## src/rtl/pipe_hazard_ctrl.sv

```systemverilog
// pipe_hazard_ctrl
//   Hazard/stall controller for a five-stage pipeline. It is the only source
//   of the write enables and flushes of the IF/ID, ID/EX, EX/MEM and MEM/WB
//   registers and of the PC write enable. It handles load-use bubbles, dcache
//   waits, taken-branch and jump redirects, icache misses and halt drain.
//
//   Optional build macro: HAZARD_PERF_EN adds the stall_cycles / flush_count
//   performance counters (and the CNT_W parameter).
//
//   Ports
//     CLK, nRST                  clock (rising edge), async active-low reset
//     ihit, dhit                 icache / dcache completion strobes
//     exmem_dREN, exmem_dWEN     load / store in MEM stage
//     idex_MemRead, idex_rt      load and its destination in EX stage
//     ifid_rs, ifid_rt           ID-stage source registers
//     branch_taken               branch resolved taken
//     jump_id                    J/JAL/JR decoded in ID
//     halt_wb                    halt reached MEM/WB
//     pc_WEN, *_WEN, *_flush     pipeline register controls (Mealy)
//     halted                     sticky halt flag (registered)
//     stall_cycles, flush_count  perf counters (HAZARD_PERF_EN only)
//
//   state   | meaning
//   RUN     | normal issue, full rule priority evaluated
//   LDUSE   | inserting additional load-use bubbles
//   MEMWAIT | whole pipe frozen until dcache completes
//   HALTED  | pipe frozen forever, left only by reset

module pipe_hazard_ctrl #(
    parameter int REG_W      = 5,
    parameter int LU_BUBBLES = 1
`ifdef HAZARD_PERF_EN
   ,parameter int CNT_W      = 32
`endif
) (
    input  logic             CLK,
    input  logic             nRST,
    input  logic             ihit,
    input  logic             dhit,
    input  logic             exmem_dREN,
    input  logic             exmem_dWEN,
    input  logic             idex_MemRead,
    input  logic [REG_W-1:0] idex_rt,
    input  logic [REG_W-1:0] ifid_rs,
    input  logic [REG_W-1:0] ifid_rt,
    input  logic             branch_taken,
    input  logic             jump_id,
    input  logic             halt_wb,
    output logic             pc_WEN,
    output logic             ifid_WEN,
    output logic             ifid_flush,
    output logic             idex_WEN,
    output logic             idex_flush,
    output logic             exmem_WEN,
    output logic             exmem_flush,
    output logic             memwb_WEN,
    output logic             memwb_flush,
    output logic             halted
`ifdef HAZARD_PERF_EN
   ,output logic [CNT_W-1:0] stall_cycles,
    output logic [CNT_W-1:0] flush_count
`endif
);

    typedef enum logic [1:0] {
        S_RUN     = 2'd0,
        S_LDUSE   = 2'd1,
        S_MEMWAIT = 2'd2,
        S_HALTED  = 2'd3
    } state_t;

    // Action chosen this cycle; drives both the outputs and the next state.
    typedef enum logic [2:0] {
        A_NONE   = 3'd0,
        A_HALT   = 3'd1,
        A_MWAIT  = 3'd2,
        A_STALL  = 3'd3,
        A_BRANCH = 3'd4,
        A_LU     = 3'd5,
        A_JUMP   = 3'd6,
        A_MISS   = 3'd7
    } act_t;

    localparam logic [1:0] LU_CNT_INIT = 2'(LU_BUBBLES - 1);

    state_t     state;
    logic [1:0] cnt;
    act_t       act;
    logic       mem_req;
    logic       lu;

    assign mem_req = exmem_dREN | exmem_dWEN;
    assign lu      = idex_MemRead && (idex_rt != '0) &&
                     ((idex_rt == ifid_rs) || (idex_rt == ifid_rt));

    // Rules shared by RUN (after halt/memwait checks) and by MEMWAIT on dhit.
    function automatic act_t issue_rules(input logic br, input logic luh,
                                         input logic jmp, input logic ih);
        if (br)       return A_BRANCH;
        else if (luh) return A_LU;
        else if (jmp) return A_JUMP;
        else if (!ih) return A_MISS;
        else          return A_NONE;
    endfunction

    always_comb begin
        act = A_NONE;
        unique case (state)
            S_RUN: begin
                if (halt_wb)              act = A_HALT;
                else if (mem_req && !dhit) act = A_MWAIT;
                else                      act = issue_rules(branch_taken, lu, jump_id, ihit);
            end
            S_LDUSE:   act = branch_taken ? A_BRANCH : A_LU;
            S_MEMWAIT: act = dhit ? issue_rules(branch_taken, lu, jump_id, ihit) : A_STALL;
            S_HALTED:  act = A_STALL;
            default:   act = A_STALL;
        endcase
    end

    // Mealy outputs. A flushed register always keeps its WEN high so the
    // bubble is actually written.
    always_comb begin
        pc_WEN      = ihit;
        ifid_WEN    = 1'b1;
        idex_WEN    = 1'b1;
        exmem_WEN   = 1'b1;
        memwb_WEN   = 1'b1;
        ifid_flush  = 1'b0;
        idex_flush  = 1'b0;
        exmem_flush = 1'b0;
        memwb_flush = 1'b0;
        unique case (act)
            A_HALT, A_MWAIT, A_STALL: begin
                pc_WEN    = 1'b0;
                ifid_WEN  = 1'b0;
                idex_WEN  = 1'b0;
                exmem_WEN = 1'b0;
                memwb_WEN = 1'b0;
            end
            A_BRANCH: begin
                pc_WEN      = 1'b1;
                ifid_flush  = 1'b1;
                idex_flush  = 1'b1;
                exmem_flush = 1'b1;
            end
            A_LU: begin
                pc_WEN     = 1'b0;
                ifid_WEN   = 1'b0;
                idex_flush = 1'b1;
            end
            A_JUMP: begin
                pc_WEN     = 1'b1;
                ifid_flush = 1'b1;
            end
            A_MISS: begin
                pc_WEN     = 1'b0;
                ifid_flush = 1'b1;
            end
            default: ;
        endcase
        // Outputs are forced low for the whole time reset is asserted, not
        // just from the next edge.
        if (!nRST) begin
            pc_WEN      = 1'b0;
            ifid_WEN    = 1'b0;
            idex_WEN    = 1'b0;
            exmem_WEN   = 1'b0;
            memwb_WEN   = 1'b0;
            ifid_flush  = 1'b0;
            idex_flush  = 1'b0;
            exmem_flush = 1'b0;
            memwb_flush = 1'b0;
        end
    end

    always_ff @(posedge CLK or negedge nRST) begin
        if (!nRST) begin
            state  <= S_RUN;
            cnt    <= 2'd0;
            halted <= 1'b0;
        end else begin
            unique case (act)
                A_HALT: begin
                    state  <= S_HALTED;
                    halted <= 1'b1;
                end
                A_MWAIT: state <= S_MEMWAIT;
                A_STALL: ;
                A_LU: begin
                    if (state == S_LDUSE) begin
                        cnt <= cnt - 2'd1;
                        if (cnt <= 2'd1) state <= S_RUN;
                    end else begin
                        cnt   <= LU_CNT_INIT;
                        state <= (LU_CNT_INIT != 2'd0) ? S_LDUSE : S_RUN;
                    end
                end
                default: begin
                    state <= S_RUN;
                    cnt   <= 2'd0;
                end
            endcase
        end
    end

`ifdef HAZARD_PERF_EN
    always_ff @(posedge CLK or negedge nRST) begin
        if (!nRST) begin
            stall_cycles <= '0;
            flush_count  <= '0;
        end else begin
            if (!pc_WEN && state != S_HALTED) stall_cycles <= stall_cycles + 1'b1;
            if (ifid_flush)                   flush_count  <= flush_count + 1'b1;
        end
    end
`endif

endmodule

```

## config.mk

```make
export PLATFORM = ihp-sg13g2
export DESIGN_NAME = pipe_hazard_ctrl
export DESIGN_NICKNAME = d
export VERILOG_FILES = /design/src/rtl/pipe_hazard_ctrl.sv
export SDC_FILE = /design/constraint.sdc
export NUM_CORES = 1
export LEC_CHECK = 0
export BUFFER_PORTS_ARGS = -buffer_cell sg13g2_buf_2
export CAP_MARGIN = 0
export CORE_AREA = 18 18 81 84
export CTS_BUF_LIST = sg13g2_buf_8
export CTS_CLUSTER_SIZE = 4
export DETAILED_ROUTE_END_ITERATION = 10
export DIE_AREA = 0 0 99 102
export MAX_ROUTING_LAYER = Metal4
export RECOVER_POWER = 100
export SYNTH_ARGS = -nofsm -noshare
export SYNTH_HDL_FRONTEND = slang
export SYNTH_SLANG_ARGS = --single-unit
```

## constraint.sdc

```tcl
create_clock -name CLK -period 2.9 [get_ports CLK]
set_input_delay 0 -clock CLK [delete_from_list [all_inputs] [get_ports CLK]]
set_output_delay 0 -clock CLK [all_outputs]
set_load 0.005 [all_outputs]
```

# Word-level counts from Yosys, hierarchy flattened
# Index checks and enable logic that the tools add are counted.
[totals]
reg_bits = 5
latch_bits = 0
ramBits = 0
rom_bits = 0
inputBits = 25
output_inout_bits = 10
word_cells = 60
n_memories = 0
[op_classes]
addsub = 1
mul = 0
n_div = 0
magnitude_cmp = 1
n_eq_ne = 13
shift = 0
mux = 26
bitwise_logic = 2
reduce_logical = 14
[op_table]
columns = ["cell", "count"]
rows = [
  ["$mux W3", 7],
  ["$eq A3 B3 Y1 const B", 4],
  ["$mux W1", 12],
  ["$pmux W3 S4", 1],
  ["$eq A5 B5 Y1", 2],
  ["$pmux W2 S4", 1],
  ["$eq A3 B2 Y1 const B", 2],
  ["$mux W2", 3],
  ["$reduce_or A3 Y1", 2],
  ["$reduce_bool A5 Y1", 1],
  ["$reduce_or A5 Y1", 1],
  ["$eq A2 B2 Y1 const B", 2],
  ["$pmux W2 S2", 1],
  ["$reduce_or A2 Y1", 2],
  ["$reduce_or A4 Y1", 1],
  ["$eq A3 B1 Y1 const B", 1],
  ["$logic_and A1 B1 Y1", 3],
  ["$ne A3 B3 Y1 const B", 1],
  ["$eq A2 B1 Y1 const B", 1],
  ["$le A2 B1 Y1 const B", 1],
  ["$logic_not A2 Y1", 1],
  ["$pmux W1 S2", 1],
  ["$reduce_and A2 Y1", 1],
  ["$sub A2 B1 Y2 const B", 1],
  ["4 further kinds", 4],
]

# Logic depth before layout (Yosys ltp)
# Gate-level depths: netlist of run 1.
[depth]
word_depth = 12
ltp_mapped = 8

# Worst setup path after synthesis of run 1
# OpenSTA, ideal clock, no wires.
[synth_timing]
kind = "register to register"
start = "reg state[0]"
end = "reg cnt[1]"
setup_ps = 119
arrival_ps = 902
required_ps = 2781
path_slack_ps = 1879
stages_incl_launch_ff = 8
period_less_slack_ps = 1021
cell_sequence = "dfrbpq_1 -> buf_8 -> or2_1 -> a21oi_1 -> a21oi_1 -> o21ai_1 -> a22oi_1 -> a21o_1"
[synth_via]
elab_chain_len = 5
word_cells_on_any_way = 12
classes_between = "eq/ne (7); mux (3); reduce/logical (2)"
[synth_lines]
columns = ["element", "line", "source"]
rows = [
  ["start, declared", "86", "state_t state;"],
  ["start signal, assigned", "196", "state <= (LU_CNT_INIT != 2'd0) ? S_LDUSE : S_RUN;"],
  ["$eq A2 B2 Y1 (tied with other cells)", "108", "unique case (state)"],
  ["$pmux W3 S4", "108", ""],
  ["$eq A3 B2 Y1 or $eq A3 B1 Y1 (tied branches)", "183", "unique case (act)"],
  ["$reduce_or A3 Y1 (no line)", "n/a", ""],
  ["$pmux W2 S2", "183", ""],
  ["end signal, assigned", "192", "cnt <= cnt - 2'd1;"],
  ["end, declared", "87", "logic [1:0] cnt;"],
]
# Parallel ways exist; a longest one is shown, timed or not.
# A chain may end at the register's enable or synchronous reset.

# Worst setup path in the final report of run 1
[layout_timing]
start = "reg state[0]"
end = "out ifid_flush"
[layout_via]
elab_chain_len = 6
word_cells_on_any_way = 11
classes_between = "eq/ne (6); mux (3); reduce/logical (2)"
[layout_lines]
columns = ["element", "line", "source"]
rows = [
  ["$eq A2 B2 Y1 (tied with other cells)", "108", ""],
  ["$pmux W3 S4 (*)", "108", ""],
  ["$eq A3 B3 Y1", "133", "unique case (act)"],
  ["$reduce_or A3 Y1 (no line) (*)", "n/a", ""],
  ["$mux W1 (*)", "133", ""],
  ["$mux W1 (*)", "164", "if (!nRST) begin"],
  ["end, declared", "51", "output logic ifid_flush,"],
]
# Mark *: on every way between the ends. The rest lies on a longest branch, timed or not.

==> impl_summary.log, run 1 <==
[metrics] maximum VDD drop: 1.04 mV
[metrics] Arrival @ worst endpoint: 1430 ps
[metrics] sequential cell area fraction in the yosys report: between 20 and 25%
[metrics] final hold violations: 0
[metrics] Fin Clk Skew: 0.717 ps
[metrics] slew margin rel.: 88.8%
[metrics] buffer depth of the longest clock path: 2
[metrics] Final Routed Wirelength: 2760 um
[metrics] Routed Antenna Nets: 0
[metrics] Residual DRC: 0
[metrics] area of the die: 10100 sq um
[metrics] endpoint required time on the critical path: 2900 ps
[metrics] capturing point of the worst reg2reg path: state[0]
[metrics] global-route usage over all layers: 5.56%
[metrics] cell at the root of the clock tree: sg13g2_buf_8
[metrics] H-tree depth reported by CTS: 1
[metrics] Leakage Power: 166 nW
[metrics] number of clock sinks: 5
[metrics] width of the die: 99 um
[metrics] time the worst path needs with I/O delays and setup: 1430 ps
[metrics] share of final-layout standard cells stronger than drive strength 1: ~25%
[metrics] maximum fanout along the worst path: 6
[metrics] setup slack of the most critical reg-to-reg path: 1610 ps
[metrics] total global routing overflow: 0
[metrics] count of standard-cell rows: 17
[metrics] worst hold-check path type: in -> reg
[metrics] vias in the first global route: roughly 760
[metrics] final setup violation count: 0
[metrics] count of inserted antenna diode cells: 0
[metrics] initial cell density of the core: between 20% and 30%
[metrics] Routed WL per cell: 22.6 um
[metrics] final setup TNS: 0 ps
[metrics] number of max-fanout violations in the final report: 0
[metrics] placeable core area: 4010 sq um
[metrics] element type at the critical path start: register
[metrics] number of buffers inserted by post-CTS setup repair: 0
[metrics] growth of design area from synthesis to finish: 29.6%
[metrics] dpl hpwl: 2410 um
[metrics] via count of the routed design: 672
[metrics] final estimated routing congestion in global placement: 0.705
[metrics] global-route wire length before repair: 4510 um
[metrics] number of buffers added by the clock tree synthesis step: 3
[metrics] start of the worst register-to-register path: state[0]
[metrics] Die H: just over 100 um
[metrics] highest attainable clock frequency: 698 MHz
[metrics] number of design-rule violations left by the first detailed-router iteration: 63
[metrics] count of state elements after synthesis: 5
[metrics] setup repair after global routing missed its margin: false
[metrics] type of the worst setup path: reg -> out
[metrics] Worst Max-Slew Pin Slew: ~280 ps
[metrics] type of destination of the critical path: primary output
[metrics] clock latency on the worst-skew pair: 120 ps
[metrics] cells on worst reg2reg path: 8
[metrics] area of the mapped netlist: roughly 1100 sq um
[metrics] CTS Hold Bufs: 0
[metrics] initial antenna violation count: 0
[metrics] Hold Path Depth: 2
[metrics] number of top-level design ports: 35
[metrics] # fillers: 291
[metrics] final worst-path cycle share: 49.4%
[metrics] total power draw: 0.000409 W
[metrics] router iterations before antenna repair: 4
[metrics] ratio of routed vias to standard cells: 5.51
[metrics] Top FF cell, synth: sg13g2_dfrbpq_1
[metrics] total number of nets in the final design: 148
[metrics] Cells after Synth: 88
[metrics] power density cells: 293 nW/um^2
[metrics] syn_area_per_cell: 12.2 sq um
[metrics] clock-pin transition on the worst setup and hold timing paths: 20 ps
[metrics] Max-cap violations: 0
[metrics] largest net degree at the start of global routing: 9
[metrics] Resized Gates After CTS: 0
[metrics] clock tree from TritonCTS: done
[metrics] end point of the most critical hold path: halted
[metrics] smallest hold slack: slightly above 80 ps
[metrics] outcome: finished, final reports clean
[metrics] count of warnings emitted by yosys: 1
[metrics] hold path startpoint: halt_wb
[metrics] unique cell type count in the Yosys netlist: 26
[metrics] PortBufs: 33
[metrics] Syn Nets: between 100 and 150
[metrics] Slew Viols, Final: 0
[metrics] Taps Inserted: 0
==> where the power goes <==
part	total [W]	switching (W)	internal [W]
clock network	0.0000986	0.0000218	0.0000767
logic	0.000170	0.0000944	0.0000755
registers	0.000140	0.0000170	0.000123
total	0.000409	0.000133	0.000276
==> kinds of logic after synthesis <==
group                     after synthesis  share of synthesized area (%)
and+or+nand+nor                        38                           31.8
other                                   1                          0.673
DFF                                     5                           22.7
muxes                                   1                           1.68
AOI/OAI and AO/OA                      22                           21.9
buffers and inverters                  11                           7.74
xor gates and xnor gates               10                           13.5
==> cell usage after synthesis, types with 3 or more instances <==
cell type         n  area (sq um)
sg13g2_a21o_1     4          50.8
sg13g2_inv_1      7          38.1
sg13g2_nand2_1    5          36.3
sg13g2_nand2b_1   3          27.2
sg13g2_buf_1      3          21.8
sg13g2_dfrbpq_1   5           245
sg13g2_a21oi_1    4          36.3
sg13g2_nor3_1     4          36.3
sg13g2_xor2_1    10           145
sg13g2_a22oi_1    3          32.5
sg13g2_nor2_1    10          72.6
sg13g2_nand3_1    5          45.4
sg13g2_o21ai_1    8          72.6
==> critical path, cell delays in order (launching register included) <==
cell and delay (ps):
sg13g2_dfrbpq_1 210, sg13g2_buf_1 120, sg13g2_nor2b_1 90, sg13g2_nor2_1 50, sg13g2_a21oi_1 230, sg13g2_inv_1 140, sg13g2_or3_2 190, sg13g2_a221oi_1 170
sg13g2_buf_1 110
==> layout make-up <==
type | count | area, sq um | area share [%]
Clock inverter | 1 | 5.44 | 0.390
Tie cell | 1 | 7.26 | 0.519
Inverter | 7 | 38.1 | 2.73
Timing Repair Buffer | 34 | 294 | 21.0
Clock buffer | 3 | 70.8 | 5.06
Multi-Input combinational cell | 71 | 737 | 52.7
Sequential cell | 5 | 245 | 17.5
==> sequential cells by signal, summed over array words and instances (netlist names) <==
signal  cells
state       2
cnt         2
halted      1
==> metrics by stage <==
step                      cell area, sq um  setup slack [ps]  util (%)  cells
after floorplan                       1080              1880         -     88
after global placement                1340              1700      33.4    118
after detailed placement              1340              1630      33.4    118
after CTS                             1420              1510      35.3    122
after global routing                  1400              1230      34.8    122
final                                 1400              1470      34.8    122
==> cells in the final DEF (no fill, tap or decap) <==
cell / netlist / final
sg13g2_and4_1: 1 / 1
sg13g2_inv_1: 7 / 8
sg13g2_nor2b_1: 1 / 1
sg13g2_or2_1: 2 / 2
sg13g2_nor3_1: 4 / 4
sg13g2_a21oi_1: 4 / 5
sg13g2_or3_2: 1 / 1
sg13g2_or4_1: 1 / 1
sg13g2_a221oi_1: 2 / 2
sg13g2_tielo: 1 / 1
sg13g2_and2_1: 2 / 2
sg13g2_xor2_1: 10 / 10
sg13g2_nand3_1: 5 / 5
sg13g2_a21o_1: 4 / 4
sg13g2_nand4_1: 1 / 1
sg13g2_nand2_1: 5 / 5
sg13g2_a22oi_1: 3 / 3
sg13g2_o21ai_1: 8 / 8
sg13g2_nand3b_1: 2 / 2
sg13g2_nand2b_1: 3 / 3
sg13g2_nor2_1: 10 / 10
sg13g2_mux2_1: 1 / 1
sg13g2_buf_1: 3 / 8
sg13g2_dfrbpq_1: 5 / 5
sg13g2_buf_8: 1 / 3
sg13g2_buf_2: 0 / 26
==> metal layers <==
layer   vias up  routed length, um  global-route usage [%]
Metal4        0                  8                       0
Metal1      373                  -                       -
Metal5        -                  0                       -
Metal2      295               1510                    10.1
Metal3        4               1240                    6.39
==> how the worst max path moves through the flow <==
stage	from	to	slack [ps]
3_5_place_dp	state[0]	state[0]	1630
6_report	state[0]	ifid_flush	1470
2_1_floorplan	state[0]	cnt[1]	1880
3_3_place_gp	state[0]	state[0]	1700
4_1_cts	state[0]	ifid_WEN	1510
5_1_grt	state[0]	ifid_flush	1230
Power figures use the tool's default switching activity.
==> run 2: changes to the inputs <==
==> constraint.sdc (replaced) <==
create_clock -name CLK -period 1.4 [get_ports CLK]
set_input_delay 0 -clock CLK [delete_from_list [all_inputs] [get_ports CLK]]
set_output_delay 0 -clock CLK [all_outputs]
set_load 0.005 [all_outputs]
==> impl_summary.log, run 2 (synthesis results as in run 1) <==
[metrics] setup repair after global routing missed its margin: false
[metrics] total number of nets in the final design: 151 (+2.0%)
[metrics] global-route usage over all layers: 5.43% (-0.13 points)
[metrics] Routed Antenna Nets: 0 (unchanged)
[metrics] final setup TNS: 0 ps (unchanged)
[metrics] cells on worst reg2reg path: 8 (unchanged)
[metrics] number of max-fanout violations in the final report: 0 (unchanged)
[metrics] crit-path max cell delay: 240 ps (about the same)
[metrics] number of design-rule violations left by the first detailed-router iteration: 48 (-24%)
[metrics] Hold Path Depth: 2 (unchanged)
[metrics] Die H: 102 um (unchanged)
[metrics] registers with the most flip-flops: cnt (2), state (2), halted (1)
[metrics] final estimated routing congestion in global placement: 0.707 (+0.30%)
[metrics] time the worst path needs with I/O delays and setup: 1230 ps
[metrics] count of inserted antenna diode cells: 0 (unchanged)
[metrics] maximum fanout along the worst path: 7 (+1)
[metrics] endpoint required time on the critical path: 1400 ps (-1500 ps)
[metrics] Arrival @ worst endpoint: 1230 ps (-200 ps)
[metrics] leading cell type in the layout, fill and taps excluded: sg13g2_buf_2
[metrics] Slew Viols, Final: 0 (unchanged)
[metrics] Residual DRC: 0 (unchanged)
[metrics] initial antenna violation count: 0 (unchanged)
[metrics] placed insts: 118 (unchanged)
[metrics] vias in the first global route: 770 (+1.0%)
[metrics] slowest cell on the critical path: sg13g2_dfrbpq_1
[metrics] commonest cells after routing, fill and taps aside: sg13g2_buf_2, sg13g2_xor2_1, sg13g2_nor2_1, sg13g2_buf_1
[metrics] area of the die: 10100 sq um (unchanged)
[metrics] final hold violations: 0 (unchanged)
[metrics] dpl hpwl: 2350 um (-2.5%)
[metrics] ratio of routed vias to standard cells: 5.56 (+0.94%)
[metrics] final setup violation count: 0 (unchanged)
[metrics] number of gates on the worst path with buffers counted: 7 (-1)
[metrics] cell breakdown of the critical path: nand2b_1, o21ai_1, a21oi_2, inv_1, or3_2, a221oi_1, buf_2
[metrics] slew margin rel.: 91.1% (+2.3 points)
[metrics] Leakage Power: 165 nW (-0.39%)
[metrics] Max-cap violations: 0 (unchanged)
[metrics] sum of buffers and inverters on the critical path: 2 (-1)
[metrics] power density cells: 609 nW/um^2 (+110%)
[metrics] buffer depth of the longest clock path: 2 (unchanged)
[metrics] number of top-level design ports: 35 (unchanged)
[metrics] CTS Hold Bufs: 0 (unchanged)
[metrics] outcome: finished, final reports clean
[metrics] worst hold-check path type: in -> reg
[metrics] Taps Inserted: 0 (unchanged)
[metrics] type of the worst setup path: reg -> out
[metrics] width of the die: 99 um (unchanged)
[metrics] largest net degree at the start of global routing: 9 (unchanged)
[metrics] element type at the critical path start: register
[metrics] growth of design area from synthesis to finish: 32.3%
[metrics] number of clock sinks: 5 (unchanged)
[metrics] final worst-path cycle share: 88.0%
[metrics] type of destination of the critical path: primary output
[metrics] Cell Area, Placed: 1340 sq um (unchanged)
[metrics] PortBufs: 33 (unchanged)
[metrics] share of final-layout standard cells stronger than drive strength 1: 25.6% (+1.0 points)
[metrics] via count of the routed design: 695 (+3.4%)
[metrics] H-tree depth reported by CTS: 1 (unchanged)
[metrics] cell at the root of the clock tree: sg13g2_buf_8
[metrics] category of cells accounting for the largest share of critical-path delay: compound AO/OA/AOI/OAI gates
[metrics] Fin Clk Skew: 1.17 ps (+0.453 ps)
[metrics] initial cell density of the core: 26.9% (unchanged)
[metrics] clock latency on the worst-skew pair: 120 ps (about the same)
[metrics] Design Area, Final: 1430 sq um (+2.1%)
[metrics] final standard cell count with taps included and fillers excluded: 125 (+2.5%)
[metrics] count of standard-cell rows: 17 (unchanged)
[metrics] Routed WL per cell: 21.3 um (-5.5%)
[metrics] Worst Max-Slew Pin Slew: 222 ps (-57.3 ps)
[metrics] router iterations before antenna repair: 4 (unchanged)
[metrics] highest attainable clock frequency: a little over 800 MHz
[metrics] clock tree from TritonCTS: done
[metrics] placeable core area: 4010 sq um (unchanged)
[metrics] global-route wire length before repair: 4490 um (-0.49%)
[metrics] Final Routed Wirelength: 2670 um (-3.2%)
[metrics] number of buffers added by the clock tree synthesis step: 3 (unchanged)
[metrics] maximum VDD drop: 8.68 mV (+730%)
[metrics] clock-pin transition on the worst setup and hold timing paths: 20 ps (about the same)
[metrics] total global routing overflow: 0 (unchanged)
run 2: cell types whose count changed in the layout (fill, tap and decap cells not counted):
cell,previous run,this run
sg13g2_buf_1,8,10
sg13g2_a21oi_1,5,4
sg13g2_a21oi_2,0,1
sg13g2_buf_2,26,27
run 2: final timing paths:
check | startpoint | endpoint | slack, ps
worst min register to register | halted | halted | 280
worst max register to register | state[0] | state[0] | 240
worst max-delay path | state[1] | ifid_flush | 170
min in group asynchronous | nRST | halted | 200
max in group asynchronous | nRST | cnt[1] | 1180
worst min-delay path | halt_wb | halted | 80
run 2: worst reg2reg max path: stages, from the launching register on:
cell and delay (ps):
sg13g2_dfrbpq_1 200, sg13g2_buf_2 110, sg13g2_inv_1 60, sg13g2_nand2_1 90, sg13g2_a21o_1 120, sg13g2_o21ai_1 150, sg13g2_buf_1 140, sg13g2_nand3_1 80
sg13g2_a22oi_1 90
run 2: through the flow:
stage,util [%],power (W),setup WS [ps],hold slack (ps)
5_1_grt,35.6,0.000940,2.47,86.8
2_1_floorplan,-,0.000545,379,60.7
6_report,35.6,0.000869,168,80.7
4_1_cts,35.3,0.000860,130,79.9
3_5_place_dp,33.4,0.000651,250,205
3_3_place_gp,33.4,0.000645,288,206
run 2: layout make-up:
type | instances | area, sq um
Clock buffer | 3 | 70.8
Clock inverter | 1 | 5.44
Fill cell | 287 | 2580
Inverter | 7 | 38.1
Multi-Input combinational cell | 71 | 742
Sequential cell | 5 | 245
Tie cell | 1 | 7.26
Timing Repair Buffer | 37 | 318
run 2: where the power goes:
part / switching, W / internal [W]
Sequential: 0.0000330 / 0.000256
Combinational: 0.000203 / 0.000170
Clock: 0.0000478 / 0.000159
Total: 0.000284 / 0.000585
run 2: layer usage:
| metal | part of all wire (%) | global-route usage (%) | vias to the layer above | routed length, um |
|---|---|---|---|---|
| Metal5 | 0 | - | - | 0 |
| Metal4 | 3.1 | 0 | 0 | 84 |
| Metal3 | 45 | 6.28 | 25 | 1200 |
| Metal2 | 52 | 9.78 | 291 | 1380 |
| Metal1 | - | - | 379 | - |
run 2: what timing repair did:
| item | 4_1_cts | 5_1_grt |
|---|---|---|
| resized for setup | 0 | 1 |
| setup buffers | 0 | 3 |
| endpoints found under the setup margin | 0 | 3 |
==> run 3: changes to the inputs <==
--- a/config.mk
+++ b/config.mk
@@ -7,11 +7,11 @@
 export LEC_CHECK = 0
 export BUFFER_PORTS_ARGS = -buffer_cell sg13g2_buf_2
 export CAP_MARGIN = 0
-export CORE_AREA = 18 18 81 84
+export CORE_AREA = 24 24 87 90
 export CTS_BUF_LIST = sg13g2_buf_8
 export CTS_CLUSTER_SIZE = 4
 export DETAILED_ROUTE_END_ITERATION = 10
-export DIE_AREA = 0 0 99 102
+export DIE_AREA = 0 0 111 114
 export MAX_ROUTING_LAYER = Metal4
 export RECOVER_POWER = 100
 export SYNTH_ARGS = -nofsm -noshare
==> impl_summary.log, run 3 (synthesis results as in run 1) <==
[metrics] outcome: finished, final reports clean
[metrics] area of the die: 12700 sq um (+25%)
[metrics] width of the die: 111 um (+12%)
[metrics] Worst Max-Slew Pin Slew: 204 ps (-18.0 ps)
[metrics] Routed Antenna Nets: 0 (unchanged)
[metrics] placed insts: 118 (unchanged)
[metrics] vias in the first global route: 752 (-2.3%)
[metrics] clock-pin transition on the worst setup and hold timing paths: 20 ps (about the same)
[metrics] largest net degree at the start of global routing: 9 (unchanged)
[metrics] endpoint required time on the critical path: 1400 ps (about the same)
[metrics] global-route wire length before repair: 4740 um (+5.8%)
[metrics] Leakage Power: 151 nW (-8.5%)
[metrics] amount of wire on Metal3 after detailed routing: 1660 um (+37%)
[metrics] leading cell type in the layout, fill and taps excluded: sg13g2_buf_2
[metrics] total number of nets in the final design: 152 (+0.66%)
[metrics] Fin Clk Skew: 0.437 ps (-0.733 ps)
[metrics] total global routing overflow: 0 (unchanged)
[metrics] Die H: 114 um (+12%)
[metrics] routed length on Metal2: 1340 um (-3.1%)
[metrics] maximum fanout along the worst path: 7 (unchanged)
[metrics] Residual DRC: 0 (unchanged)
[metrics] # fillers: 278 (-3.1%)
[metrics] Internal Dissipation: 0.000582 W (-0.53%)
[metrics] buffer depth of the longest clock path: 2 (unchanged)
[metrics] smallest hold slack: 82.2 ps (+1.43 ps)
[metrics] initial cell density of the core: 28.3% (+1.5 points)
[metrics] clock tree from TritonCTS: done
[metrics] count of inserted antenna diode cells: 0 (unchanged)
[metrics] highest attainable clock frequency: 789 MHz (-2.8%)
[metrics] final setup violation count: 0 (unchanged)
[metrics] final worst-path cycle share: 90.5% (+2.6 points)
[metrics] cells on worst reg2reg path: 8 (unchanged)
[metrics] element type at the critical path start: register
[metrics] type of destination of the critical path: primary output
[metrics] share of final-layout standard cells stronger than drive strength 1: 22.2% (-3.4 points)
[metrics] cell at the root of the clock tree: sg13g2_buf_8
[metrics] Final Routed Wirelength: 3000 um (+12%)
[metrics] number of design-rule violations left by the first detailed-router iteration: 52 (+8.3%)
[metrics] initial antenna violation count: 0 (unchanged)
[metrics] count of standard-cell rows: 16 (-1)
[metrics] slew margin rel.: 91.9% (+0.72 points)
[metrics] registers with the most flip-flops: cnt (2), state (2), halted (1)
[metrics] net switching power figure: 0.000292 W (+2.9%)
[metrics] final setup TNS: 0 ps (unchanged)
[metrics] Metal4 layer wire length in the routed design: 9 um (-89%)
[metrics] type of the worst setup path: reg -> out
[metrics] growth of design area from synthesis to finish: 32.3% (unchanged)
[metrics] capturing point of the worst reg2reg path: cnt[1]
[metrics] Cell Area, Placed: 1340 sq um (unchanged)
[metrics] Slew Viols, Final: 0 (unchanged)
[metrics] H-tree depth reported by CTS: 1 (unchanged)
[metrics] hold path startpoint: halt_wb
[metrics] power density cells: 613 nW/um^2 (+0.58%)
[metrics] start of the worst register-to-register path: state[0]
[metrics] maximum VDD drop: 4.06 mV (-53%)
[metrics] final estimated routing congestion in global placement: 0.692 (-2.1%)
[metrics] Taps Inserted: 0 (unchanged)
[metrics] router iterations before antenna repair: 4 (unchanged)
[metrics] Reg power frac: 32.4% (-0.8 points)
[metrics] time the worst path needs with I/O delays and setup: 1270 ps (+35.9 ps)
[metrics] number of top-level design ports: 35 (unchanged)
[metrics] Max-cap violations: 0 (unchanged)
[metrics] setup slack of the most critical reg-to-reg path: 200 ps (-40 ps)
[metrics] number of max-fanout violations in the final report: 0 (unchanged)
[metrics] final hold violations: 0 (unchanged)
[metrics] worst hold-check path type: in -> reg
[metrics] number of clock sinks: 5 (unchanged)
[metrics] clock share of power: 23.9% (about the same)
[metrics] placeable core area: 3800 sq um (-5.2%)
[metrics] Worst setup endpoint: ifid_flush
[metrics] Design Area, Final: 1430 sq um (unchanged)
[metrics] Routed WL per cell: 23.8 um (+12%)
[metrics] final standard cell count with taps included and fillers excluded: 126 (+0.80%)
[metrics] Arrival @ worst endpoint: 1270 ps (+40 ps)
[metrics] dpl hpwl: 2630 um (+12%)
[metrics] via count of the routed design: 697 (+0.29%)
[metrics] setup repair after global routing missed its margin: false
[metrics] Worst Setup SP: state[0]
[metrics] global-route usage over all layers: 4.85% (-0.58 points)
[metrics] commonest cells after routing, fill and taps aside: sg13g2_buf_2, sg13g2_buf_1, sg13g2_xor2_1, sg13g2_nor2_1
[metrics] CTS Hold Bufs: 0 (unchanged)
[metrics] clock latency on the worst-skew pair: 120 ps (about the same)
[metrics] total power draw: 0.000874 W (+0.58%)
[metrics] PortBufs: 33 (unchanged)
[metrics] switching power share of the total: 33.4% (+0.75 points)
[metrics] ratio of routed vias to standard cells: 5.53 (-0.51%)
[metrics] number of buffers added by the clock tree synthesis step: 3 (unchanged)
[metrics] Combinational Power Share: 43.7% (+0.7 points)
==> run 3: cell count changes in the layout (fill, tap and decap cells not counted), sizes merged <==
| cell | change |
|---|---|
| buf | +1 |
==> run 3: per-layer routing <==
| metal | track usage [%] | up-vias | share of wire, % |
|---|---|---|---|
| Metal4 | 0 | 0 | 0.30 |
| Metal1 | - | 382 | - |
| Metal5 | - | - | 0 |
| Metal2 | 7.44 | 313 | 45 |
| Metal3 | 6.51 | 2 | 55 |
==> run 3: per-stage QoR <==
stage / worst slack (ps) / utilization [%]
6_report: 132 / 37.5
5_1_grt: 15.8 / 37.5
4_1_cts: 118 / 37.2
3_5_place_dp: 214 / 35.2
3_3_place_gp: 269 / 35.2
2_1_floorplan: 379 / -
==> run 3: power groups by stage <==
stage | Combinational [W] | Sequential (W) | Clock [W]
final | 0.000382 | 0.000284 | 0.000209
after global routing | 0.000431 | 0.000292 | 0.000222
after CTS | 0.000372 | 0.000285 | 0.000212
after detailed placement | 0.000372 | 0.000285 | 0
after global placement | 0.000361 | 0.000286 | 0
after floorplan | 0.000267 | 0.000278 | 0
==> run 3: critical path: stages (launching register included) <==
cell	delay (ps)
sg13g2_dfrbpq_1	170
sg13g2_buf_1	120
sg13g2_nor2b_1	110
sg13g2_nor2_1	60
sg13g2_a21oi_2	130
sg13g2_inv_1	110
sg13g2_or3_2	180
sg13g2_a221oi_1	150
sg13g2_buf_1	110
==> run 3: area by class of cell <==
class,instances,area (sq um),area share (%)
clock buffer,3,70.8,4.96
multi-input combinational,71,742,52.0
tie,1,7.26,0.509
sequential,5,245,17.2
inverter,7,38.1,2.67
timing repair buffer,38,318,22.3
clock inverter,1,5.44,0.382
==> run 3: worst min-delay path by stage <==
stage / end / cells after the start
finish: halted / 2
global placement: halted / 2
detailed placement: halted / 2
CTS: halted / 2
floorplan: exmem_flush / 2
global route: halted / 2
==> run 3: repair_timing <==
item                       CTS  global route
gates resized for setup      0             0
setup endpoints to repair    0             4
setup buffers                0             4
